### src/rtl/nco_pkg.sv
// Shared constants and phase-quadrant encoding for the NCO and the CORDIC rotator.
package nco_pkg;

  localparam int          NCO_WIDTH     = 32;
  localparam logic [31:0] NCO_X_INIT    = 32'h26DD3B6A;
  localparam int          NCO_DIV_WIDTH = 16;

  // Top two phase bits; the CORDIC quadrant pre-rotation uses the same encoding.
  typedef enum logic [1:0] {
    QUAD_RIGHT_POS   = 2'b00,
    QUAD_POS_HALF_PI = 2'b01,
    QUAD_NEG_HALF_PI = 2'b10,
    QUAD_RIGHT_NEG   = 2'b11
  } quadrant_e;

  function automatic quadrant_e quadrant_of(input logic [NCO_WIDTH-1:0] phase);
    return quadrant_e'(phase[NCO_WIDTH-1 -: 2]);
  endfunction

endpackage

### src/rtl/cordic_nco_source_if.sv
// Sample output bus towards the CORDIC rotator, valid/ready handshake.
interface cordic_nco_source_if
  import nco_pkg::*;
#(
  parameter int WIDTH = NCO_WIDTH
) ();

  logic signed [WIDTH-1:0] x_0;
  logic signed [WIDTH-1:0] y_0;
  logic signed [WIDTH-1:0] z_0;
  logic                    out_valid;
  logic                    out_ready;

  modport master (
    output x_0, y_0, z_0, out_valid,
    input  out_ready
  );

  modport slave (
    input  x_0, y_0, z_0, out_valid,
    output out_ready
  );

endinterface

### src/rtl/nco_rate_divider.sv
// Sample-rate divider: one tick every rate_div+1 enabled cycles.
module nco_rate_divider
  import nco_pkg::*;
#(
  parameter int DIV_WIDTH = NCO_DIV_WIDTH
) (
  input  logic                 clk,
  input  logic                 rst,
  input  logic                 enable,
  input  logic                 sync_clr,
  input  logic [DIV_WIDTH-1:0] rate_div,
  output logic                 tick
);

  logic [DIV_WIDTH-1:0] div_cnt_q;
  logic [DIV_WIDTH-1:0] div_cnt_d;

  // >= so that lowering rate_div below the running count ticks at once.
  always_comb begin
    tick      = enable && !sync_clr && (div_cnt_q >= rate_div);
    div_cnt_d = div_cnt_q;
    if (sync_clr) begin
      div_cnt_d = '0;
    end else if (tick) begin
      div_cnt_d = '0;
    end else if (enable) begin
      div_cnt_d = div_cnt_q + DIV_WIDTH'(1);
    end
  end

  always_ff @(posedge clk) begin
    if (rst) begin
      div_cnt_q <= '0;
    end else begin
      div_cnt_q <= div_cnt_d;
    end
  end

endmodule

### src/rtl/cordic_nco_source.sv
// Phase-accumulator NCO producing CORDIC x_0/y_0/z_0 with shadowed FTW/offset.
module cordic_nco_source
  import nco_pkg::*;
#(
  parameter int               WIDTH     = NCO_WIDTH,
  parameter logic [WIDTH-1:0] X_INIT    = WIDTH'(NCO_X_INIT),
  parameter int               DIV_WIDTH = NCO_DIV_WIDTH
) (
  input  logic                  clk,
  input  logic                  rst,
  input  logic [WIDTH-1:0]      ftw_in,
  input  logic                  ftw_we,
  input  logic [WIDTH-1:0]      pofs_in,
  input  logic                  pofs_we,
  input  logic [DIV_WIDTH-1:0]  rate_div,
  input  logic                  enable,
  input  logic                  sync_clr,
  cordic_nco_source_if.master   out_if,
  output logic                  overrun
);

  logic             tick;
  logic             slot_free;
  logic [WIDTH-1:0] sample_phase;

  logic [WIDTH-1:0] acc_q, acc_d;
  logic [WIDTH-1:0] ftw_shadow_q, ftw_shadow_d;
  logic [WIDTH-1:0] pofs_shadow_q, pofs_shadow_d;
  logic [WIDTH-1:0] x_0_q, x_0_d;
  logic [WIDTH-1:0] y_0_q, y_0_d;
  logic [WIDTH-1:0] z_0_q, z_0_d;
  logic             out_valid_q, out_valid_d;
  logic             overrun_q, overrun_d;

  nco_rate_divider #(
    .DIV_WIDTH (DIV_WIDTH)
  ) u_rate_divider (
    .clk      (clk),
    .rst      (rst),
    .enable   (enable),
    .sync_clr (sync_clr),
    .rate_div (rate_div),
    .tick     (tick)
  );

  // Ticks read the shadows as they were before this edge's writes land.
  assign sample_phase = acc_q + pofs_shadow_q;
  assign slot_free    = !out_valid_q || out_if.out_ready;

  always_comb begin
    acc_d         = acc_q;
    ftw_shadow_d  = ftw_we  ? ftw_in  : ftw_shadow_q;
    pofs_shadow_d = pofs_we ? pofs_in : pofs_shadow_q;
    x_0_d         = x_0_q;
    y_0_d         = y_0_q;
    z_0_d         = z_0_q;
    out_valid_d   = out_valid_q;
    overrun_d     = overrun_q;
    if (sync_clr) begin
      acc_d       = '0;
      out_valid_d = 1'b0;
      overrun_d   = 1'b0;
    end else if (tick) begin
      acc_d = acc_q + ftw_shadow_q;
      if (slot_free) begin
        x_0_d       = X_INIT;
        y_0_d       = '0;
        z_0_d       = sample_phase;
        out_valid_d = 1'b1;
      end else begin
        overrun_d = 1'b1;
      end
    end else if (out_if.out_ready) begin
      out_valid_d = 1'b0;
    end
  end

  always_ff @(posedge clk) begin
    if (rst) begin
      acc_q         <= '0;
      ftw_shadow_q  <= '0;
      pofs_shadow_q <= '0;
      x_0_q         <= '0;
      y_0_q         <= '0;
      z_0_q         <= '0;
      out_valid_q   <= 1'b0;
      overrun_q     <= 1'b0;
    end else begin
      acc_q         <= acc_d;
      ftw_shadow_q  <= ftw_shadow_d;
      pofs_shadow_q <= pofs_shadow_d;
      x_0_q         <= x_0_d;
      y_0_q         <= y_0_d;
      z_0_q         <= z_0_d;
      out_valid_q   <= out_valid_d;
      overrun_q     <= overrun_d;
    end
  end

  assign out_if.x_0       = $signed(x_0_q);
  assign out_if.y_0       = $signed(y_0_q);
  assign out_if.z_0       = $signed(z_0_q);
  assign out_if.out_valid = out_valid_q;
  assign overrun          = overrun_q;

endmodule

### src/flat_wrapper.sv
// flat-port wrapper written by rule: the top's interface ports become plain ports
module cordic_nco_source_flat import nco_pkg::*;
#(
  parameter int               WIDTH     = NCO_WIDTH,
  parameter logic [WIDTH-1:0] X_INIT    = WIDTH'(NCO_X_INIT),
  parameter int               DIV_WIDTH = NCO_DIV_WIDTH
)
  (clk, rst, ftw_in, ftw_we, pofs_in, pofs_we, rate_div, enable, sync_clr, overrun, out_if_x_0, out_if_y_0, out_if_z_0, out_if_out_valid, out_if_out_ready);
  cordic_nco_source_if #(.WIDTH(WIDTH)) out_if_i ();
  input  logic clk;
  input  logic rst;
  input  logic [WIDTH-1:0] ftw_in;
  input  logic ftw_we;
  input  logic [WIDTH-1:0] pofs_in;
  input  logic pofs_we;
  input  logic [DIV_WIDTH-1:0] rate_div;
  input  logic enable;
  input  logic sync_clr;
  output logic overrun;
  output wire logic [$bits(out_if_i.x_0)-1:0] out_if_x_0;
  output wire logic [$bits(out_if_i.y_0)-1:0] out_if_y_0;
  output wire logic [$bits(out_if_i.z_0)-1:0] out_if_z_0;
  output wire logic [$bits(out_if_i.out_valid)-1:0] out_if_out_valid;
  input wire logic [$bits(out_if_i.out_ready)-1:0] out_if_out_ready;
  assign out_if_x_0 = out_if_i.x_0;
  assign out_if_y_0 = out_if_i.y_0;
  assign out_if_z_0 = out_if_i.z_0;
  assign out_if_out_valid = out_if_i.out_valid;
  assign out_if_i.out_ready = out_if_out_ready;
  cordic_nco_source #(.WIDTH(WIDTH), .X_INIT(X_INIT), .DIV_WIDTH(DIV_WIDTH)) u_core (.clk(clk), .rst(rst), .ftw_in(ftw_in), .ftw_we(ftw_we), .pofs_in(pofs_in), .pofs_we(pofs_we), .rate_div(rate_div), .enable(enable), .sync_clr(sync_clr), .out_if(out_if_i), .overrun(overrun));
endmodule
### config.mk
export PLATFORM = ihp-sg13g2
export DESIGN_NAME = cordic_nco_source_flat
export DESIGN_NICKNAME = d
export VERILOG_FILES = /design/src/rtl/nco_pkg.sv /design/src/rtl/cordic_nco_source_if.sv /design/src/rtl/nco_rate_divider.sv /design/src/rtl/cordic_nco_source.sv /design/src/flat_wrapper.sv
export SDC_FILE = /design/constraint.sdc
export NUM_CORES = 1
export LEC_CHECK = 0
export BUFFER_PORTS_ARGS = -buffer_cell sg13g2_buf_2
export CAP_MARGIN = 20
export CORE_UTILIZATION = 45
export DETAILED_ROUTE_END_ITERATION = 8
export PLACE_DENSITY = 0.75
export SYNTH_ARGS = -nofsm -noshare
export SYNTH_HDL_FRONTEND = slang
export SYNTH_SLANG_ARGS = --single-unit
### constraint.sdc
create_clock -name clk -period 2.95 [get_ports clk]
set_input_delay 0.295 -clock clk [delete_from_list [all_inputs] [get_ports clk]]
set_output_delay 0.295 -clock clk [all_outputs]
set_load 0.01 [all_outputs]
# Word level (Yosys, flattened, before mapping)
# Cells that the tools add are included.
# totals
ff_bits	147
# op_classes
n_addsub	3
n_lt_le_gt_ge	1
n_eq_ne	1
n_mux	3
n_bitwise	2
n_reduce_logical	11
# ops
cell	n
32-bit adder	2
16-bit by 1-bit adder with 16-bit output, second input constant	1
16-bit >= comparator	1
2-bit AND reduction	2
1-bit 2-to-1 mux	3
3-bit AND reduction	1
3-bit OR reduction	1
1-bit logical AND	2
1-bit logical NOT	2
2-bit != test, second input constant	1
1-bit NOT	2
2-bit nonzero test	1
2-bit OR reduction	1
1-bit logical OR	1

# Logic depth before layout (Yosys ltp)
# Gate-level depths: netlist (run 1).
# depth
word_depth	5
depth_mapped	14
mapped_depth_nobuf	11

# By module
# Synthesis (run 1) repeated with hierarchy kept, for this count alone.
# unflattened
hier_cells	1380
hier_area_um2	18814.7
# by_module_without_submodules
module	n_inst	cells_per_inst	area_per_inst_um2	seq_area_each_um2
cordic_nco_source	1	1246	16907.8	6417.5
nco_rate_divider	1	134	1906.9	783.8

# Least setup slack after synthesis (run 1)
# Ideal clock, no wire load.
# synth_timing
kind	reg-to-reg
from	register u_core.acc_q[0]
to	register u_core.acc_q[26]
setup_ns	0.122
arrival_time_ns	1.726
required_time_ns	2.828
path_slack_ns	1.102
stages_incl_launch_ff	14
period_less_slack_ns	1.848
path_cell_list	dfrbpq_1 > buf_8 > a22oi_1 > a221oi_1 > or4_1 > a21o_1 > buf_4 > a22oi_1 > a21oi_2 > o21ai_1 > a221oi_1 > xnor2_1 > nor2_1 > mux2_1
# synth_between
elab_chain_len	1
# synth_lines
element	line_no	source
start, declared	cordic_nco_source.sv:26	logic [WIDTH-1:0] acc_q, acc_d;
start signal, assigned	cordic_nco_source.sv:80	acc_q <= '0;
start signal, assigned	cordic_nco_source.sv:89	acc_q <= acc_d;
32-bit adder	cordic_nco_source.sv:64	acc_d = acc_q + ftw_shadow_q;
# Every way passes these cells.
# A chain may end at the register's enable or synchronous reset.

# Final worst setup path (run 1)
# layout_timing
from	register u_core.acc_q[2]
to	register u_core.acc_q[22]
# Same word-level chain as after synthesis.

==> results by group, run 1 <==
Status
  – Outcome: finished with violations
  – Failing checks: fanout limit

Clocking
  – CTS clk-pin slew, worst paths: 30 ps
  – Quantity of gates resized following cts: 0
  – Post-CTS Setup Inserts: 0
  – CTS Hold Buffers Added: 0
  – Clk Latency, worst-skew pair: 370 ps
  – Clk sinks: 147
  – Htree depth: 5
  – CTS tree: done
  – CTS buffer count: 49
  – Clock Path Buffers: 3
  – CTS root buf: buf_8

Drt
  – Total wire length: 37800 microns
  – Iter 0 DRT Violations: 518
  – Antenna Nets Post-Route: 0
  – Length of routed wiring on Metal2: 19400 microns
  – Drt via density: 5.58
  – Detailed Routing Iterations Pass 1: 5
  – Wire length per cell: 22.6 microns
  – Via count: 9321
  – Post-route DRC: 0
  – Wire length on Metal3: 17000 microns
  – Metal4 wire length: 1340 microns

Floorplanning
  – Die height: 238 microns
  – Tap Cells: 0
  – Rows: 53
  – Initial Util: 0.457
  – Top Ports: 185
  – Die width: 238 microns
  – Die area: 0.0567 sq mm
  – Core Area: 0.0406 sq mm

Worst setup path
  – Endpoint class of the critical path: flip-flop
  – CP startpoint kind: flip-flop
  – CP max FO: 8
  – Crit path required time: 3200 ps
  – R2r setup slk: 770 ps
  – R2r worst-path depth: 11
  – R2R Path Start: u_core.acc_q[2]
  – Reg-to-reg endpoint: u_core.acc_q[22]
  – Worst Setup Path Type: reg2reg
  – Worst Path Arrival: 2420 ps

Yosys
  – Largest family of logic cells by synthesized area: simple AND/OR/NAND/NOR gates
  – Synthesized area per cell: 13.5 sq um
  – Main area contributors after synthesis: dfrbpq_1, a21oi_1, nand2_1, xnor2_1, buf_1
  – Fraction of synthesized cell area in xor and xnor cells: 0.0954
  – Simple-gate share of the synthesized area: 0.270
  – Syn Inst Count: 1371
  – #FFs+latches synth: 147
  – Synth top area share: 0.388
  – Seq/Total Area, Yosys: 0.388
  – Cell taking the most area after synthesis: dfrbpq_1
  – Mux cell area share after synthesis: 0.00293
  – Yosys cell types: 34
  – Main synth FF type: dfrbpq_1
  – Fraction of the mapped netlist area in compound gates: 0.150
  – Synth Warn #: 1
  – Synthesized area: 0.0186 sq mm

Cells and area
  – Reg area: 0.00720 sq mm
  – FILL cells: 2375
  – # diodes: 0
  – Ratio of cells with drive above 1 in the final layout: 0.116
  – Syn-to-layout area delta: 18.4%
  – Post-layout nets: 1746
  – Multi-input gate area: 0.00962 sq mm

STA
  – Max Slew Vio Count: 0
  – Max-slew headroom: 0.811
  – Max-fanout violation count: 1
  – Min Tclk post-route: 2180 ps
  – Final TNS setup: 0 ps
  – Final period util: 0.738
  – Final setup vio count: 0
  – Tightest Pin Transition: 474 ps
  – Max Freq: 459 MHz
  – Fin Clk Skew: 10.4 ps
  – RSZ-0062 raised after global routing: no
  – Final hold violation count: 0

Global route
  – Most used routing layer: Metal2
  – GRT Total Usage: 0.0862
  – First-pass GRT wire length: 59000 microns
  – Grt total ovfl: 0
  – Largest net degree at the start of global routing: 17
  – Vias in the first global route: 9142
  – Metal3 Use GR: 0.141
  – Metal2 usage: 0.209
  – GRT Metal4 Usage: 0.00183
  – Initial antenna violation count: 0

Power
  – Pleak: 1260 nW
  – Worst vdd ir: 11.1 mV
  – Pwr dens: 245 mW/mm^2
  – Overall power: 5.39 mW

Worst hold path
  – Critical hold path startpoint: ftw_in[4]
  – Hold Path Sink: u_core.ftw_shadow_q[4]
  – Hold Path Depth: 3
  – Hold Path Class: in2reg

Place
  – Port bufs: 138
  – Routability cong.: 0.555
  – DPL Wire Length: 30200 microns

Job
  – Max cap viols: 0
flip-flops by register name (all words and copies together) (netlist names):
signal / flops
u_core.pofs_shadow_q: 32
u_core.out_if.x_0: 1
u_core.u_rate_divider.div_cnt_q: 16
u_core.acc_q: 32
u_core.out_if.z_0: 32
u_core.ftw_shadow_q: 32
u_core.out_if.out_valid: 1
u_core.overrun: 1
stage by stage:
| step | cell area (sq um) | setup slack [ps] | cells | hold WS, ps | util |
|---|---|---|---|---|---|
| finish | 22000 | 774 | 1670 | 97.2 | 0.541 |
| CTS | 22000 | 767 | 1670 | 74.4 | 0.541 |
| detailed placement | 20400 | 739 | 1608 | 283 | 0.502 |
| global route | 22000 | 554 | 1670 | 72.5 | 0.541 |
| floorplan | 19900 | 1100 | 1562 | 287 | - |
| global placement | 20400 | 786 | 1608 | 282 | 0.502 |
Yosys cell counts, types with 12 or more instances:
master / instances
xor2_1: 44
a21o_1: 22
nand3b_1: 12
inv_1: 62
buf_1: 140
and2_1: 29
xnor2_1: 78
nor3_1: 46
and3_1: 13
nand4_1: 13
a22oi_1: 16
nor2_1: 129
nand2_1: 169
nor4_1: 18
nand2b_1: 76
buf_2: 21
or2_1: 15
a221oi_1: 22
a21oi_1: 138
dfrbpq_1: 147
o21ai_1: 78
nand3_1: 31
worst max path at each step:
stage | startpoint | to | cells after the start
finish | u_core.acc_q[2] | u_core.acc_q[22] | 11
global route | u_core.acc_q[1] | u_core.acc_q[22] | 11
CTS | u_core.acc_q[1] | u_core.acc_q[26] | 11
detailed placement | rate_div[14] | u_core.out_if.z_0[0] | 12
global placement | rate_div[1] | u_core.out_if.z_0[8] | 12
floorplan | u_core.acc_q[0] | u_core.acc_q[26] | 13
worst max-delay path: stages (launching register included):
cell      delay (ps)
dfrbpq_1         280
nand2_1           90
a221oi_1         160
or4_1            170
a21o_1           220
nand3_1          240
a221oi_1         350
o21ai_1          150
and3_1           110
nor3_1           120
xnor2_1          120
nor2_1            50
kinds of logic (layout without fill, tap and decap cells):
family | count (synthesis) | count (layout)
AO/OA/AOI/OAI | 280 | 280
XOR/XNOR | 122 | 122
buffers and inverters | 234 | 342
flip-flops | 147 | 147
multiplexers | 3 | 3
other | 2 | 193
AND/OR/NAND/NOR | 583 | 583
metal layers:
metal | vias to the layer above | part of all wire
Metal1 | 5000 | -
Metal4 | 0 | 0.036
Metal3 | 212 | 0.45
Metal2 | 4109 | 0.51
Metal5 | - | 0
where the power goes:
part	total, mW	internal, mW	switching (mW)
clock network	2.34	1.62	0.719
logic	0.249	0.102	0.147
registers	2.80	2.75	0.0444
total	5.39	4.48	0.910
area by class of cell:
type                       instances  area share
clock buffer                      49      0.0685
clock inverter                    13     0.00322
inverter                          62      0.0154
multi-input combinational        988       0.438
sequential                       147       0.328
tie                              193      0.0638
timing repair buffer             218      0.0834
layout by cell type, fill, tap and decap left out, drive strengths merged:
cell and count:
xor2 44, a22oi 16, or2 15, xnor2 78
and3 13, mux2 3, tiehi 147, nor3 48
nand3b 12, nor2 129, and2 29, dfrbpq 147
inv 75, o21ai 78, nand2 169, nand2b 76
and4 4, or3 11, or4 3, buf 267
nand3 31, a21oi 142, a221oi 22, a21o 22
tielo 46, nand4 13, nor2b 11, nor4 19
(Power assumes the default switching activity.)
==> inputs of run 2 (changes only) <==
- PLACE_DENSITY: 0.75 -> 0.78
- clock period: 2.95 -> 1.85 ns (I/O delays scaled with it)
==> results by group, run 2 (synthesis results as in run 1) <==
Clocking
  – CTS buffer count: 49
  – Clock Path Buffers: 3
  – Clk Latency, worst-skew pair: 370 ps
  – Clk sinks: 147
  – CTS tree: done
  – CTS root buf: buf_8
  – CTS clk-pin slew, worst paths: 30 ps
  – Htree depth: 5

Global route
  – Largest net degree at the start of global routing: 17
  – Initial antenna violation count: 0
  – First-pass GRT wire length: 65200 microns
  – GRT Total Usage: 0.0954
  – Vias in the first global route: 10100
  – Grt total ovfl: 0

Worst setup path
  – Worst path slowest cell: or4_1
  – Crit path required time: 2090 ps
  – Crit path launch: u_core.acc_q[1]
  – CP Cell Sequence: buf_8 -> buf_8 -> nand2_1 -> o21ai_1 -> nor4_2 -> or4_1 -> buf_1 -> a21oi_2 -> nor4_2 -> nor3_2 -> a221oi_1 -> or3_1 -> xnor2_1 -> o21ai_1
  – Worst Setup Path Type: reg2reg
  – CP max FO: 4
  – Max incr delay on CP: 290 ps
  – R2R Path Start: u_core.acc_q[1]
  – Worst Path Arrival: 2230 ps
  – CP startpoint kind: flip-flop
  – Worst setup path endpoint: u_core.out_if.z_0[30]
  – Reg-to-reg endpoint: u_core.out_if.z_0[30]
  – Endpoint class of the critical path: flip-flop
  – R2r worst-path depth: 14
  – R2r setup slk: -140 ps

Drt
  – Via count: 10500
  – Metal4 wire length: 2490 microns
  – Wire length per cell: 22.4 microns
  – Drt via density: 5.54
  – Post-route DRC: 0
  – Total wire length: 42600 microns
  – Iter 0 DRT Violations: 628
  – Wire length on Metal3: 17600 microns
  – Antenna Nets Post-Route: 0
  – Length of routed wiring on Metal2: 22400 microns
  – Detailed Routing Iterations Pass 1: 5

STA
  – Hold_ws: 15.0 ps
  – RSZ-0062 raised after global routing: yes
  – Fin Clk Skew: 8.09 ps
  – Tightest Pin Transition: 358 ps
  – Max Slew Vio Count: 0
  – Final worst setup slack: -143 ps
  – Final TNS setup: -1770 ps
  – Max Freq: 502 MHz
  – Final period util: 1.08
  – Final hold violation count: 0
  – Max-fanout violation count: 1
  – Max-slew headroom: 0.857
  – Min Tclk post-route: 1990 ps
  – Final setup vio count: 27

Worst hold path
  – Hold Path Depth: 3
  – Hold Path Class: in2reg

Floorplanning
  – Die area: 0.0567 sq mm
  – Rows: 53
  – Initial Util: 0.457
  – Core Area: 0.0406 sq mm
  – Tap Cells: 0
  – Top Ports: 185
  – Die height: 238 microns
  – Die width: 238 microns

Power
  – Worst vdd ir: 9.84 mV
  – Pwr dens: 351 mW/mm^2
  – Overall power: 8.71 mW
  – Pleak: 1140 nW

Place
  – DPL Wire Length: 32700 microns
  – Dpl ws: -114 ps
  – Routability cong.: 0.562
  – Port bufs: 138
  – Placed Cells: 1729

Status
  – Failing checks: fanout limit, setup timing
  – Outcome: finished with violations

Cells and area
  – Most frequent cells in the layout: buf_1, buf_2, nand2_1
  – Commonest non-fill, non-tap cell in the layout: buf_1
  – Post-layout nets: 1979
  – # diodes: 0
  – Final Non-Filler Cells: 1903
  – Ratio of cells with drive above 1 in the final layout: 0.163
  – Reg area: 0.00722 sq mm
  – Syn-to-layout area delta: 33.9%
  – Multi-input gate area: 0.00989 sq mm
  – FILL cells: 2145

Job
  – Max cap viols: 0
==> run 2: through the flow <==
step / utilization / instance area, sq um
6_report: 0.612 / 24800
2_1_floorplan: - / 19900
5_1_grt: 0.612 / 24800
4_1_cts: 0.595 / 24200
3_5_place_dp: 0.528 / 21400
3_3_place_gp: 0.528 / 21400
==> run 2: what timing repair did <==
item                                    CTS  global route
hold buffers                             58             1
endpoints found under the setup margin   35            67
resized for setup                        19            76
setup buffers                            17            41
pin swaps                                27            81
hold endpoints to repair                 58             2
==> run 2: worst min-delay path by stage <==
stage	from	slack [ps]	end
2_1_floorplan	u_core.overrun	290	u_core.overrun
3_3_place_gp	u_core.out_if.z_0[30]	280	u_core.out_if.z_0[30]
3_5_place_dp	u_core.out_if.z_0[8]	290	u_core.out_if.z_0[8]
4_1_cts	rst	2	u_core.ftw_shadow_q[16]
5_1_grt	ftw_in[3]	0.8	u_core.ftw_shadow_q[3]
6_report	ftw_in[3]	10	u_core.ftw_shadow_q[3]
==> run 2: report_power, final <==
part / internal [mW] / total, mW / switching (mW)
clock network: 2.58 / 3.73 / 1.15
registers: 4.39 / 4.45 / 0.0543
logic: 0.248 / 0.531 / 0.283
==> run 2: layout make-up <==
cell class	instances	share of cell area
Clock inverter	13	0.00285
Clock buffer	49	0.0605
Timing Repair Buffer	451	0.178
Multi-Input combinational cell	988	0.398
Inverter	62	0.0139
Tie cell	193	0.0564
Sequential cell	147	0.291
==> run 2: worst max-delay path, delay by kind of cell (launching register included) <==
family	cells	cell delay [ps]
xor+xnor	1	110
compound gates	4	420
buf+inv	3	250
simple gates	6	870
flops	1	200
==> run 2: routing by layer <==
layer | vias up | part of all wire | global-route usage
Metal1 | 5473 | - | -
Metal2 | 4644 | 0.53 | 0.246
Metal3 | 414 | 0.41 | 0.144
Metal4 | 6 | 0.058 | 0.00327
Metal5 | - | 0.0018 | 0
